`src/rtl/aes_io_pkg.sv`:
```
// Shared definitions for the AES byte-serial I/O blocks (input_interface, output_interface).
package aes_io_pkg;

  localparam int AES_DATA_W  = 8;
  localparam int AES_BLOCK_W = 128;
  localparam int AES_BYTES   = AES_BLOCK_W / AES_DATA_W;
  localparam int AES_CNT_W   = 4;

  localparam logic [AES_CNT_W-1:0] AES_LAST_CNT = AES_CNT_W'(AES_BYTES - 1);

  typedef enum logic [1:0] {
    S_PT   = 2'd0,
    S_KEY  = 2'd1,
    S_FULL = 2'd2
  } io_state_e;

endpackage : aes_io_pkg

```
`src/rtl/aes_byte_shreg.sv`:
```
// Block-wide shift register: each enabled cycle shifts left by one byte, new byte enters the LSBs.
module aes_byte_shreg
  import aes_io_pkg::*;
#(
  parameter int DATA_W  = AES_DATA_W,
  parameter int BLOCK_W = AES_BLOCK_W
) (
  input  logic               clk,
  input  logic               rst_n,
  input  logic               shift_en,
  input  logic [DATA_W-1:0]  din,
  output logic [BLOCK_W-1:0] q
);

  // NOTE: this is a datapath register, but it is still reset because a cleared
  // block must be observable after reset; plain storage arrays would not be.
  always_ff @(posedge clk or negedge rst_n) begin
    if (!rst_n) begin
      q <= '0;
    end else if (shift_en) begin
      // NOTE: non-blocking so every flop samples the pre-edge value of q.
      q <= {q[BLOCK_W-DATA_W-1:0], din};
    end
  end

endmodule : aes_byte_shreg

```
`src/rtl/input_interface.sv`:
```
// Byte-serial AES front end: gathers 16 plaintext + 16 key bytes, hands the block over with valid/ack.
// Optional feature macro: INPUT_KEY_REUSE_EN (adds key_reuse, lets a block skip the key load).
module input_interface
  import aes_io_pkg::*;
#(
  parameter int DATA_W  = AES_DATA_W,
  parameter int BLOCK_W = AES_BLOCK_W
) (
  input  logic               clk,
  input  logic               rst_,
  input  logic [DATA_W-1:0]  data_in,
  input  logic               data_valid,
  output logic               input_ready,
  output logic               byte_drop,
  output logic [BLOCK_W-1:0] plaintext,
  output logic [BLOCK_W-1:0] key,
  output logic               block_valid,
  input  logic               transformer_ack
`ifdef INPUT_KEY_REUSE_EN
  ,
  input  logic               key_reuse
`endif
);

  io_state_e            state, next_state;
  logic [AES_CNT_W-1:0] cnt;
  logic                 accept;
  logic                 last_byte;
  logic                 skip_key;
  logic                 pt_shift, key_shift;

`ifdef INPUT_KEY_REUSE_EN
  assign skip_key = key_reuse;
`else
  assign skip_key = 1'b0;
`endif

  assign accept    = data_valid && input_ready;
  assign last_byte = accept && (cnt == AES_LAST_CNT);

  always_ff @(posedge clk or negedge rst_) begin
    if (!rst_) begin
      state <= S_PT;
    end else begin
      state <= next_state;
    end
  end

  // NOTE: every output of this block gets a default first, so no path leaves
  // a variable unassigned and no latch is inferred.
  always_comb begin
    next_state  = state;
    input_ready = 1'b0;
    block_valid = 1'b0;
    pt_shift    = 1'b0;
    key_shift   = 1'b0;
    unique case (state)
      S_PT: begin
        input_ready = 1'b1;
        pt_shift    = data_valid;
        if (last_byte) next_state = skip_key ? S_FULL : S_KEY;
      end
      S_KEY: begin
        input_ready = 1'b1;
        key_shift   = data_valid;
        if (last_byte) next_state = S_FULL;
      end
      S_FULL: begin
        block_valid = 1'b1;
        if (transformer_ack) next_state = S_PT;
      end
      default: next_state = S_PT;
    endcase
  end

  // The 4-bit counter wraps 15 -> 0 on its own at each section boundary.
  always_ff @(posedge clk or negedge rst_) begin
    if (!rst_) begin
      cnt       <= '0;
      byte_drop <= 1'b0;
    end else begin
      if (accept) cnt <= cnt + 1'b1;
      byte_drop <= data_valid && !input_ready;
    end
  end

  aes_byte_shreg #(.DATA_W(DATA_W), .BLOCK_W(BLOCK_W)) u_pt_reg (
    .clk      (clk),
    .rst_n    (rst_),
    .shift_en (pt_shift),
    .din      (data_in),
    .q        (plaintext)
  );

  aes_byte_shreg #(.DATA_W(DATA_W), .BLOCK_W(BLOCK_W)) u_key_reg (
    .clk      (clk),
    .rst_n    (rst_),
    .shift_en (key_shift),
    .din      (data_in),
    .q        (key)
  );

endmodule : input_interface

```
`config.mk`:
```
export PLATFORM = asap7
export DESIGN_NAME = input_interface
export DESIGN_NICKNAME = d
export VERILOG_FILES = /design/src/rtl/aes_io_pkg.sv /design/src/rtl/aes_byte_shreg.sv /design/src/rtl/input_interface.sv
export SDC_FILE = /design/constraint.sdc
export NUM_CORES = 1
export LEC_CHECK = 0
export BUFFER_PORTS_ARGS = -buffer_cell BUFx3_ASAP7_75t_R
export CAP_MARGIN = 20
export CORE_ASPECT_RATIO = 1.25
export CORE_UTILIZATION = 40
export CORNER = TC
export DETAILED_ROUTE_END_ITERATION = 8
export GPL_ROUTABILITY_DRIVEN = 0
export SYNTH_ARGS = -nofsm -noshare
export SYNTH_HDL_FRONTEND = slang
export SYNTH_SLANG_ARGS = --single-unit
```
`constraint.sdc`:
```
# times in ps, capacitances in fF
create_clock -name clk -period 255 [get_ports clk]
set_input_delay 25.5 -clock clk [delete_from_list [all_inputs] [get_ports clk]]
set_output_delay 25.5 -clock clk [all_outputs]
set_load 0.5 [all_outputs]
```
==> impl_metrics.csv, run 1 <==
group,metric,value,unit
power,total_power,5.40,mW
clocking,root_buffer,"BUFx8",
timing,fin_ws,-12.8,ps
critical_path,critPathTopFamily,"buffers and inverters",
min_path,min_path_cells,5,
min_path,hp-class,"input port to flop",
yosys,synth_area,169,um^2
clocking,clk_latency,84,ps
global_route,grt_max_degree,75,
final_layout,diodes,0,
final_layout,layout-drive-gt1-share,37.2,%
outcome,violations,"negative setup slack",
critical_path,reg2reg_depth,5,
floorplanning,coreArea,416,um^2
floorplanning,num_io_pins,271,
placed_design,io_buffers,270,
route,drc,0,
clocking,clkTransAtPathRegs,18,ps
critical_path,ff2ff_setup_slack,-13,ps
critical_path,crit_chain,"BUFx3 > INVx1 > AND2x2 > BUFx10 > OA21x2",
route,vias,11800,
run,drv_cap,0,
power,p_leak,174,nW
route,via_per_inst,6.39,
floorplanning,rows,84,
min_path,min_to,"u_pt_reg.q[1]",
timing,timing.fmax,3730,MHz
final_layout,fin_cells,1850,
route,routedWlPerCell,2.09,um
placed_design,dp_slack,17.5,ps
route,wl_m4,421,um
outcome,status,"finished with violations",
timing,slew_violations,0,
timing,min_period,268,ps
critical_path,crit_path_end_kind,"flop",
yosys,synth.distinct_cells,22,
route,drt-m2-wl,1440,um
floorplanning,die_w,20.4,um
timing,fin_tns_setup,-249,ps
global_route,gr-usage-all-layers,9.05,%
global_route,grt_pass1_vias,10800,
critical_path,r2r_end,"u_key_reg.q[65]",
clocking,clock_path_buffers,3,
critical_path,worstPathMaxFanout,59,
yosys,syn_inst,1129,
route,m3_wirelength,1890,um
critical_path,cpMaxStageDelayCell,"DFFASRHQNx1",
timing,finalCritPeriodShare,105,%
clocking,cts_num_sinks,263,
yosys,yosys_warnings,1,
global_route,grt_pass1_wl,5930,um
yosys,synth-seq-area-share,58.9,%
critical_path,path_class,"flop to flop",
final_layout,syn_to_final_growth,27.5,%
critical_path,r2r-start,"state[0]",
clocking,h-tree-depth,1,
yosys,yosys_register_bits,263,
placed_design,place_hpwl,2630,um
final_layout,layout.nets,1688,
floorplanning,start_util,40.6,%
route,antenna_left,0,
yosys,avgSynthCellArea,0.150,um^2
clocking,numCtsBuffers,15,
critical_path,required,317,ps
final_layout,n_fill_cell,2235,
placed_design,dp_cells,1784,
floorplanning,dieHeight,25.0,um
timing,grt_setup_unrepaired,"true",
min_path,min_from,"data_in[1]",
timing,tightest_slew,231,ps
timing,setup_viol,35,
critical_path,critPathLaunchType,"flop",
power,irDropWorstVdd,7.46,mV
critical_path,worst-path-buf-inv,3,
critical_path,crit_arrival,330,ps
floorplanning,dieArea,510,um^2
power,power.density,25000,nW/um^2
global_route,grt_remaining_overflow,0,
route,drt_iter0_markers,222,
route,finalWirelength,3860,um
route,drt_first_pass_iters,4,
timing,relSlewSlack,27.9,%
timing,finClkSkew,8.77,ps
critical_path,slowest_delay,67,ps
clocking,cts_tree,"done",
timing,finalHoldViolations,0,
-- timing repair --
action / 4_1_cts / 5_1_grt
cloned: 3 / 1
gates resized for setup: 14 / 17
setup buffers: 6 / 1
endpoints found under the setup margin: 1 / 241
hold buffers: 33 / 0
hold endpoints to repair: 73 / 0
pin swaps: 0 / 3
-- power breakdown --
group	leakage (nW)	switching [mW]	internal [mW]
logic	114	1.09	1.29
registers	51.7	0.249	1.93
clock network	8.17	0.406	0.430
-- state kept, by name (all words and copies together) (netlist names) --
name,count
u_pt_reg.q,128
state,2
u_key_reg.q,128
byte_drop,1
cnt,4
-- through the flow --
stage / hold slack (ps) / area (um^2) / utilization (%)
5_1_grt: 9.85 / 216 / 51.8
4_1_cts: 8.78 / 215 / 51.6
3_3_place_gp: 41.4 / 206 / 49.4
3_5_place_dp: 41.8 / 206 / 49.4
2_1_floorplan: 4.34 / 181 / -
6_report: 14.3 / 216 / 51.8
-- cell usage after synthesis (all sizes together) --
library cell / number / area [um^2]
XNOR2: 1 / 0.160
NAND2: 121 / 10.6
AO32: 1 / 0.117
AND3: 2 / 0.175
TIEHI: 1 / 0.0437
OA21: 250 / 25.5
NOR2: 10 / 0.875
OAI21: 2 / 0.233
XOR2: 1 / 0.160
DFFASRHQN: 263 / 99.7
OR2: 1 / 0.0875
AO31: 1 / 0.233
AND2: 5 / 0.437
OR3: 129 / 11.3
INV: 260 / 11.4
BUF: 72 / 7.41
AO21: 8 / 0.700
OR5: 1 / 0.117
-- metal layers --
| layer | track usage (%) | part of all wire (%) |
|---|---|---|
| M2 | 21.3 | 37 |
| M3 | 18.3 | 49 |
| M4 | 3.18 | 11 |
| M5 | 1.64 | 2.8 |
| M6 | 0 | 0 |
| M7 | 0 | 0 |
-- final cells by class --
type | count | area, um^2 | area share (%)
Tie cell | 263 | 11.5 | 5.33
Tap cell | 168 | 4.90 | 2.27
Sequential cell | 263 | 99.7 | 46.2
Multi-Input combinational cell | 533 | 50.9 | 23.6
Clock inverter | 2 | 0.146 | 0.0676
Inverter | 260 | 11.4 | 5.28
Clock buffer | 21 | 5.25 | 2.43
Timing Repair Buffer | 340 | 32.0 | 14.8
-- logic make-up after synthesis --
kind of cell    after synthesis  share of synthesized area, %
flops                       263                          58.9
compound gates              262                          15.8
xor+xnor                      2                         0.190
buf+inv                     332                          11.1
other cells                   1                        0.0259
simple gates                269                          13.9
-- how the worst max path moves through the flow --
stage               startpoint               to  slack (ps)  cells past startpoint
finish                state[0]  u_key_reg.q[65]         -13                      5
CTS                   state[0]   u_pt_reg.q[28]          -7                      6
detailed placement    state[1]         state[0]          17                      4
floorplan             state[1]  u_key_reg.q[77]          25                      5
global route          state[0]  u_pt_reg.q[100]          -3                      6
global placement      state[1]         state[0]          23                      4
-- tightest hold or removal path, cell delays in order --
cell and delay [ps]:
BUFx2 15, BUFx2 17, BUFx3 17, BUFx2 17, AO21x1 20
-- cells in the final DEF, fill, tap and decap left out --
master	count
INVx3	2
BUFx12f	6
BUFx4f	2
AO21x1	8
OAI21x1	2
BUFx2	35
NAND2x1	118
BUFx16f	12
AO32x1	1
OR3x1	129
BUFx3	281
INVx1	259
BUFx24	1
XOR2x2	1
AND3x1	2
BUFx4	1
AO31x2	1
NOR2x1	10
AND2x2	4
BUFx6f	9
NAND2x2	3
OA21x2	250
OR5x1	1
OR2x2	1
BUFx10	4
INVx2	1
DFFASRHQNx1	263
TIEHIx1	263
AND2x4	1
XNOR2x2	1
BUFx8	10
Power figures use the tool's default switching activity.
==> run 2, diff against run 1 <==
Settings changed: CORE_UTILIZATION 40 to 60, PLACE_DENSITY from default to 0.87.
Clock period 255 ps to 310 ps, I/O delays scaled along.
==> impl_metrics.csv, run 2 (synthesis gave the netlist of run 1 again) <==
group,metric,value,unit
floorplanning,coreArea,279,um^2
min_path,hp-class,"input port to asynchronous set/reset pin",
final_layout,diodes,0,
final_layout,most-common-layout-cells,"279 x BUFx3, 263 x DFFASRHQNx1, 263 x TIEHIx1",
power,p_leak,174,nW
power,combPwrFrac,42.5,%
power,seq_power_share,39.8,%
timing,tightest_slew,175,ps
placed_design,dp_cells,1747,
route,m3_wirelength,1850,um
critical_path,ff2ff_setup_slack,11,ps
clocking,clock_path_buffers,3,
placed_design,io_buffers,270,
floorplanning,dieArea,354,um^2
floorplanning,num_io_pins,271,
route,wl_m4,535,um
final_layout,reg_top3,"u_key_reg.q: 128 flops, u_pt_reg.q: 128 flops, cnt: 4 flops",
final_layout,fin_area,216,um^2
timing,slew_violations,0,
timing,fin_tns_setup,0,ps
clocking,clkTransAtPathRegs,17,ps
route,antenna_left,0,
clocking,cts_tree,"done",
route,routedWlPerCell,1.97,um
critical_path,r2r-start,"state[0]",
route,drt_iter0_markers,309,
critical_path,required,402,ps
placed_design,place_area,204,um^2
route,vias,12000,
global_route,grt_pass1_vias,11100,
final_layout,layout.nets,1700,
critical_path,crit_path_end_kind,"flop",
final_layout,syn_to_final_growth,27.5,%
critical_path,worstPathMaxFanout,73,
final_layout,n_fill_cell,1261,
outcome,status,"complete, no violations",
run,drv_cap,0,
route,via_per_inst,6.48,
global_route,grt_pass1_wl,5620,um
clocking,h-tree-depth,1,
timing,timing.fmax,3350,MHz
timing,relSlewSlack,45.3,%
timing,finalHoldViolations,0,
timing,setup_viol,0,
clocking,numCtsBuffers,29,
placed_design,dp_slack,54.0,ps
final_layout,fin_cells,1844,
floorplanning,rows,69,
global_route,gr-usage-all-layers,12.1,%
timing,fin_ws,11.5,ps
clocking,cts_num_sinks,263,
global_route,grt_remaining_overflow,0,
route,drt_first_pass_iters,4,
route,finalWirelength,3630,um
floorplanning,dieHeight,20.8,um
floorplanning,die_w,17.0,um
clocking,root_buffer,"BUFx4",
final_layout,final_common_cell,"BUFx3",
timing,finClkSkew,7.03,ps
critical_path,reg2reg_depth,6,
power,swShare,31.7,%
critical_path,crit_arrival,390,ps
route,drc,0,
critical_path,path_class,"flop to flop",
critical_path,critPathLaunchType,"flop",
power,power.density,21000,nW/um^2
final_layout,layout-drive-gt1-share,37.9,%
power,p_clk_share,17.7,%
global_route,grt_max_degree,102,
route,drt-m2-wl,1080,um
floorplanning,start_util,60.7,%
power,internal-power,3.09,mW
timing,min_period,299,ps
placed_design,place_hpwl,2490,um
critical_path,r2r_end,"u_pt_reg.q[4]",
power,p_sw,1.43,mW
timing,finalCritPeriodShare,96.3,%
clocking,clk_latency,101,ps
power,irDropWorstVdd,7.60,mV
==> run 2: cell count changes in the layout (fill, tap and decap cells not counted), sizes merged <==
cell,delta
BUF,+26
INV,-2
==> run 2: routing by layer <==
layer	track usage, %	share of wire [%]	vias to the layer above
M1	-	-	4324
M2	26.9	30	6461
M3	25.2	51	981
M4	4.44	15	185
M5	3.41	4.4	0
M6	0	0	0
M7	0	0	-
==> run 2: power by group through the flow <==
stage	clock network (mW)	logic, mW	registers, mW
after floorplan	0	1.23	1.79
after global placement	0	1.84	1.82
after detailed placement	0	1.86	1.82
after CTS	0.803	1.90	1.80
after global routing	0.836	2.02	1.82
final	0.800	1.93	1.80
==> run 2: cell type report <==
cell class              instances  area, um^2  share of cell area [%]
tie cells                     263        11.5                    5.33
inverters                     260        11.4                    5.27
flip-flops and latches        263        99.7                    46.2
clock buffers                  49        7.65                    3.55
repair buffers                338        30.7                    14.2
well taps                     138        4.02                    1.87
multi-input cells             533        50.7                    23.5
==> run 2: critical path, stage by stage (launching register included) <==
cell and delay, ps:
DFFASRHQNx1 77, BUFx3 30, AND3x1 32, BUFx8 45, NOR2x1 28, AO21x1 28, BUFx2 20
==> run 2: worst max path at each step <==
stage,start,endpoint,slack [ps],cells after the start
floorplan,state[1],u_key_reg.q[77],80,5
global placement,state[1],u_pt_reg.q[57],58,4
detailed placement,state[1],u_pt_reg.q[112],54,4
CTS,state[0],block_valid,1,3
global route,state[0],u_pt_reg.q[4],-0.3,6
finish,state[0],u_pt_reg.q[4],11,6
==> run 2: stage by stage <==
stage               total power [mW]  utilization, %  hold WS [ps]
finish                          4.53            77.4          4.73
global route                    4.67            77.4          1.48
CTS                             4.51            77.0         0.135
detailed placement              3.68            73.0          39.4
global placement                3.66            73.0          41.1
floorplan                       3.02               -          9.84
==> run 2: what timing repair did <==
item | in CTS | in global routing
pin swaps | 0 | 1
cloned | 0 | 2
setup endpoints to repair | 1 | 1
hold buffers | 40 | 3
endpoints found under the hold margin | 90 | 3
setup buffers | 1 | 2
==> run 3, diff against run 2 <==
Settings changed: CORE_UTILIZATION 60 to 50, PLACE_DENSITY 0.87 to 0.78, SETUP_SLACK_MARGIN from default to 40.0.
Clock period 310 ps to 250 ps, I/O delays scaled along.
==> impl_metrics.csv, run 3 (synthesis gave the netlist of run 1 again) <==
group,metric,value,unit
timing,slew_violations,0,
global_route,grt_pass1_wl,6750,um
route,vias,14000,
critical_path,critPathTopFamily,"buffers and inverters",
floorplanning,dieHeight,22.6,um
run,drv_cap,0,
route,via_per_inst,6.54,
global_route,grt_max_degree,57,
clocking,clkTransAtPathRegs,16,ps
global_route,gr-usage-all-layers,12.5,%
critical_path,required,331,ps
floorplanning,start_util,50.9,%
critical_path,reg2reg_depth,10,
timing,finalHoldViolations,0,
route,drt-m2-wl,1370,um
critical_path,critPathLaunch,"state[0]",
final_layout,layout.nets,1975,
critical_path,crit_path_end_kind,"flop",
final_layout,most-common-layout-cells,"500 x BUFx3, 263 x DFFASRHQNx1, 263 x TIEHIx1",
final_layout,layout-drive-gt1-share,49.6,%
power,power.density,26700,nW/um^2
route,drt_iter0_markers,378,
critical_path,r2r_end,"u_key_reg.q[53]",
min_path,min_from,"data_in[2]",
final_layout,syn_to_final_growth,47.2,%
power,irDropWorstVdd,16.1,mV
floorplanning,rows,75,
timing,min_period,284,ps
placed_design,io_buffers,270,
route,drt_first_pass_iters,4,
route,antenna_left,0,
timing,tightest_slew,114,ps
critical_path,ff2ff_setup_slack,-34,ps
critical_path,crit_arrival,365,ps
critical_path,slowest_delay,65,ps
timing,setup_viol,173,
final_layout,final_common_cell,"BUFx3",
critical_path,worst-path-buf-inv,8,
clocking,cts_num_sinks,263,
critical_path,cpMaxStageDelayCell,"DFFASRHQNx1",
clocking,root_buffer,"BUFx4",
final_layout,diodes,0,
global_route,grt_pass1_vias,12700,
critical_path,crit_chain,"BUFx6f > BUFx3 > BUFx6f > BUFx6f > BUFx12f > INVx8 > AND2x6 > BUFx6f > BUFx6f > OA21x2",
floorplanning,die_w,18.5,um
clocking,h-tree-depth,1,
timing,finClkSkew,8.45,ps
placed_design,place_hpwl,2570,um
route,routedWlPerCell,2.15,um
critical_path,path_class,"flop to flop",
clocking,cts_tree,"done",
route,drc,0,
route,finalWirelength,4590,um
min_path,min_to,"u_pt_reg.q[2]",
critical_path,cp_common_cell,"BUFx6f",
floorplanning,coreArea,332,um^2
outcome,status,"finished with violations",
critical_path,r2r-start,"state[0]",
critical_path,critPathLaunchType,"flop",
clocking,clk_latency,104,ps
min_path,min_path_cells,6,
timing,relSlewSlack,64.4,%
power,total_power,6.64,mW
floorplanning,dieArea,416,um^2
floorplanning,num_io_pins,271,
timing,finalCritPeriodShare,114,%
critical_path,worstPathMaxFanout,8,
route,top_layer,"M5",
min_path,hp-class,"input port to flop",
clocking,clock_path_buffers,3,
power,p_leak,232,nW
outcome,violations,"negative setup slack",
route,m3_wirelength,2470,um
timing,timing.fmax,3520,MHz
placed_design,dp_slack,17.4,ps
global_route,grt_remaining_overflow,0,
route,wl_m4,587,um
timing,fin_ws,-34.2,ps
final_layout,reg_top3,"u_key_reg.q: 128 flops, u_pt_reg.q: 128 flops, cnt: 4 flops",
clocking,numCtsBuffers,30,
timing,grt_setup_unrepaired,"true",
-- run 3: changes by cell type in the layout (fill, tap and decap cells not counted), sizes merged --
cell  change
AND2      +3
BUF     +276
-- run 3: worst reg2reg max path, delay by kind of cell (launching register included) --
kind	cells	stage delay, ps
flops	1	65
compound gates	1	21
buf+inv	8	147
simple gates	1	31
-- run 3: area by class of cell --
cell class	count	area [um^2]
clock buffers	54	7.93
fillers	1434	83.4
inverters	260	12.2
multi-input cells	536	51.9
flip-flops and latches	263	99.7
well taps	150	4.37
tie cells	263	11.5
repair buffers	609	61.5
-- run 3: metrics by stage --
step | hold WS [ps] | setup TNS [ps] | util [%] | cell area (um^2) | cells
floorplan | 3.84 | 0 | - | 183 | 1391
global placement | 36.7 | 0 | 62.2 | 207 | 1770
detailed placement | 37.3 | 0 | 62.2 | 207 | 1770
CTS | 4.18 | -2375 | 73.5 | 244 | 2094
global route | 3.96 | -3984 | 74.9 | 249 | 2135
finish | 11.3 | -2941 | 74.9 | 249 | 2135
-- run 3: timing repair --
action / in CTS / in global routing
setup buffers: 197 / 38
cloned: 29 / 3
hold buffers: 44 / 0
setup endpoints to repair: 518 / 520
hold endpoints to repair: 283 / 0
pin swaps: 5 / 1
-- run 3: routing by layer --
metal | GRT usage [%] | up-vias
M1 | - | 4881
M2 | 26.3 | 7722
M3 | 27.8 | 1163
M4 | 3.92 | 206
M5 | 3.07 | 0
M6 | 0 | 0
M7 | 0 | -
-- run 3: how the worst max path moves through the flow --
stage	depth (start not counted)	end	slack, ps
finish	10	u_key_reg.q[53]	-34
global route	10	u_key_reg.q[52]	-40
CTS	4	block_valid	-31
detailed placement	4	cnt[3]	17
global placement	5	u_pt_reg.q[5]	22
floorplan	5	u_key_reg.q[100]	34
-- run 3: where the power goes --
part / switching [mW] / internal [mW] / total (mW)
registers: 0.242 / 1.97 / 2.21
logic: 1.41 / 2.00 / 3.41
clock network: 0.432 / 0.584 / 1.02
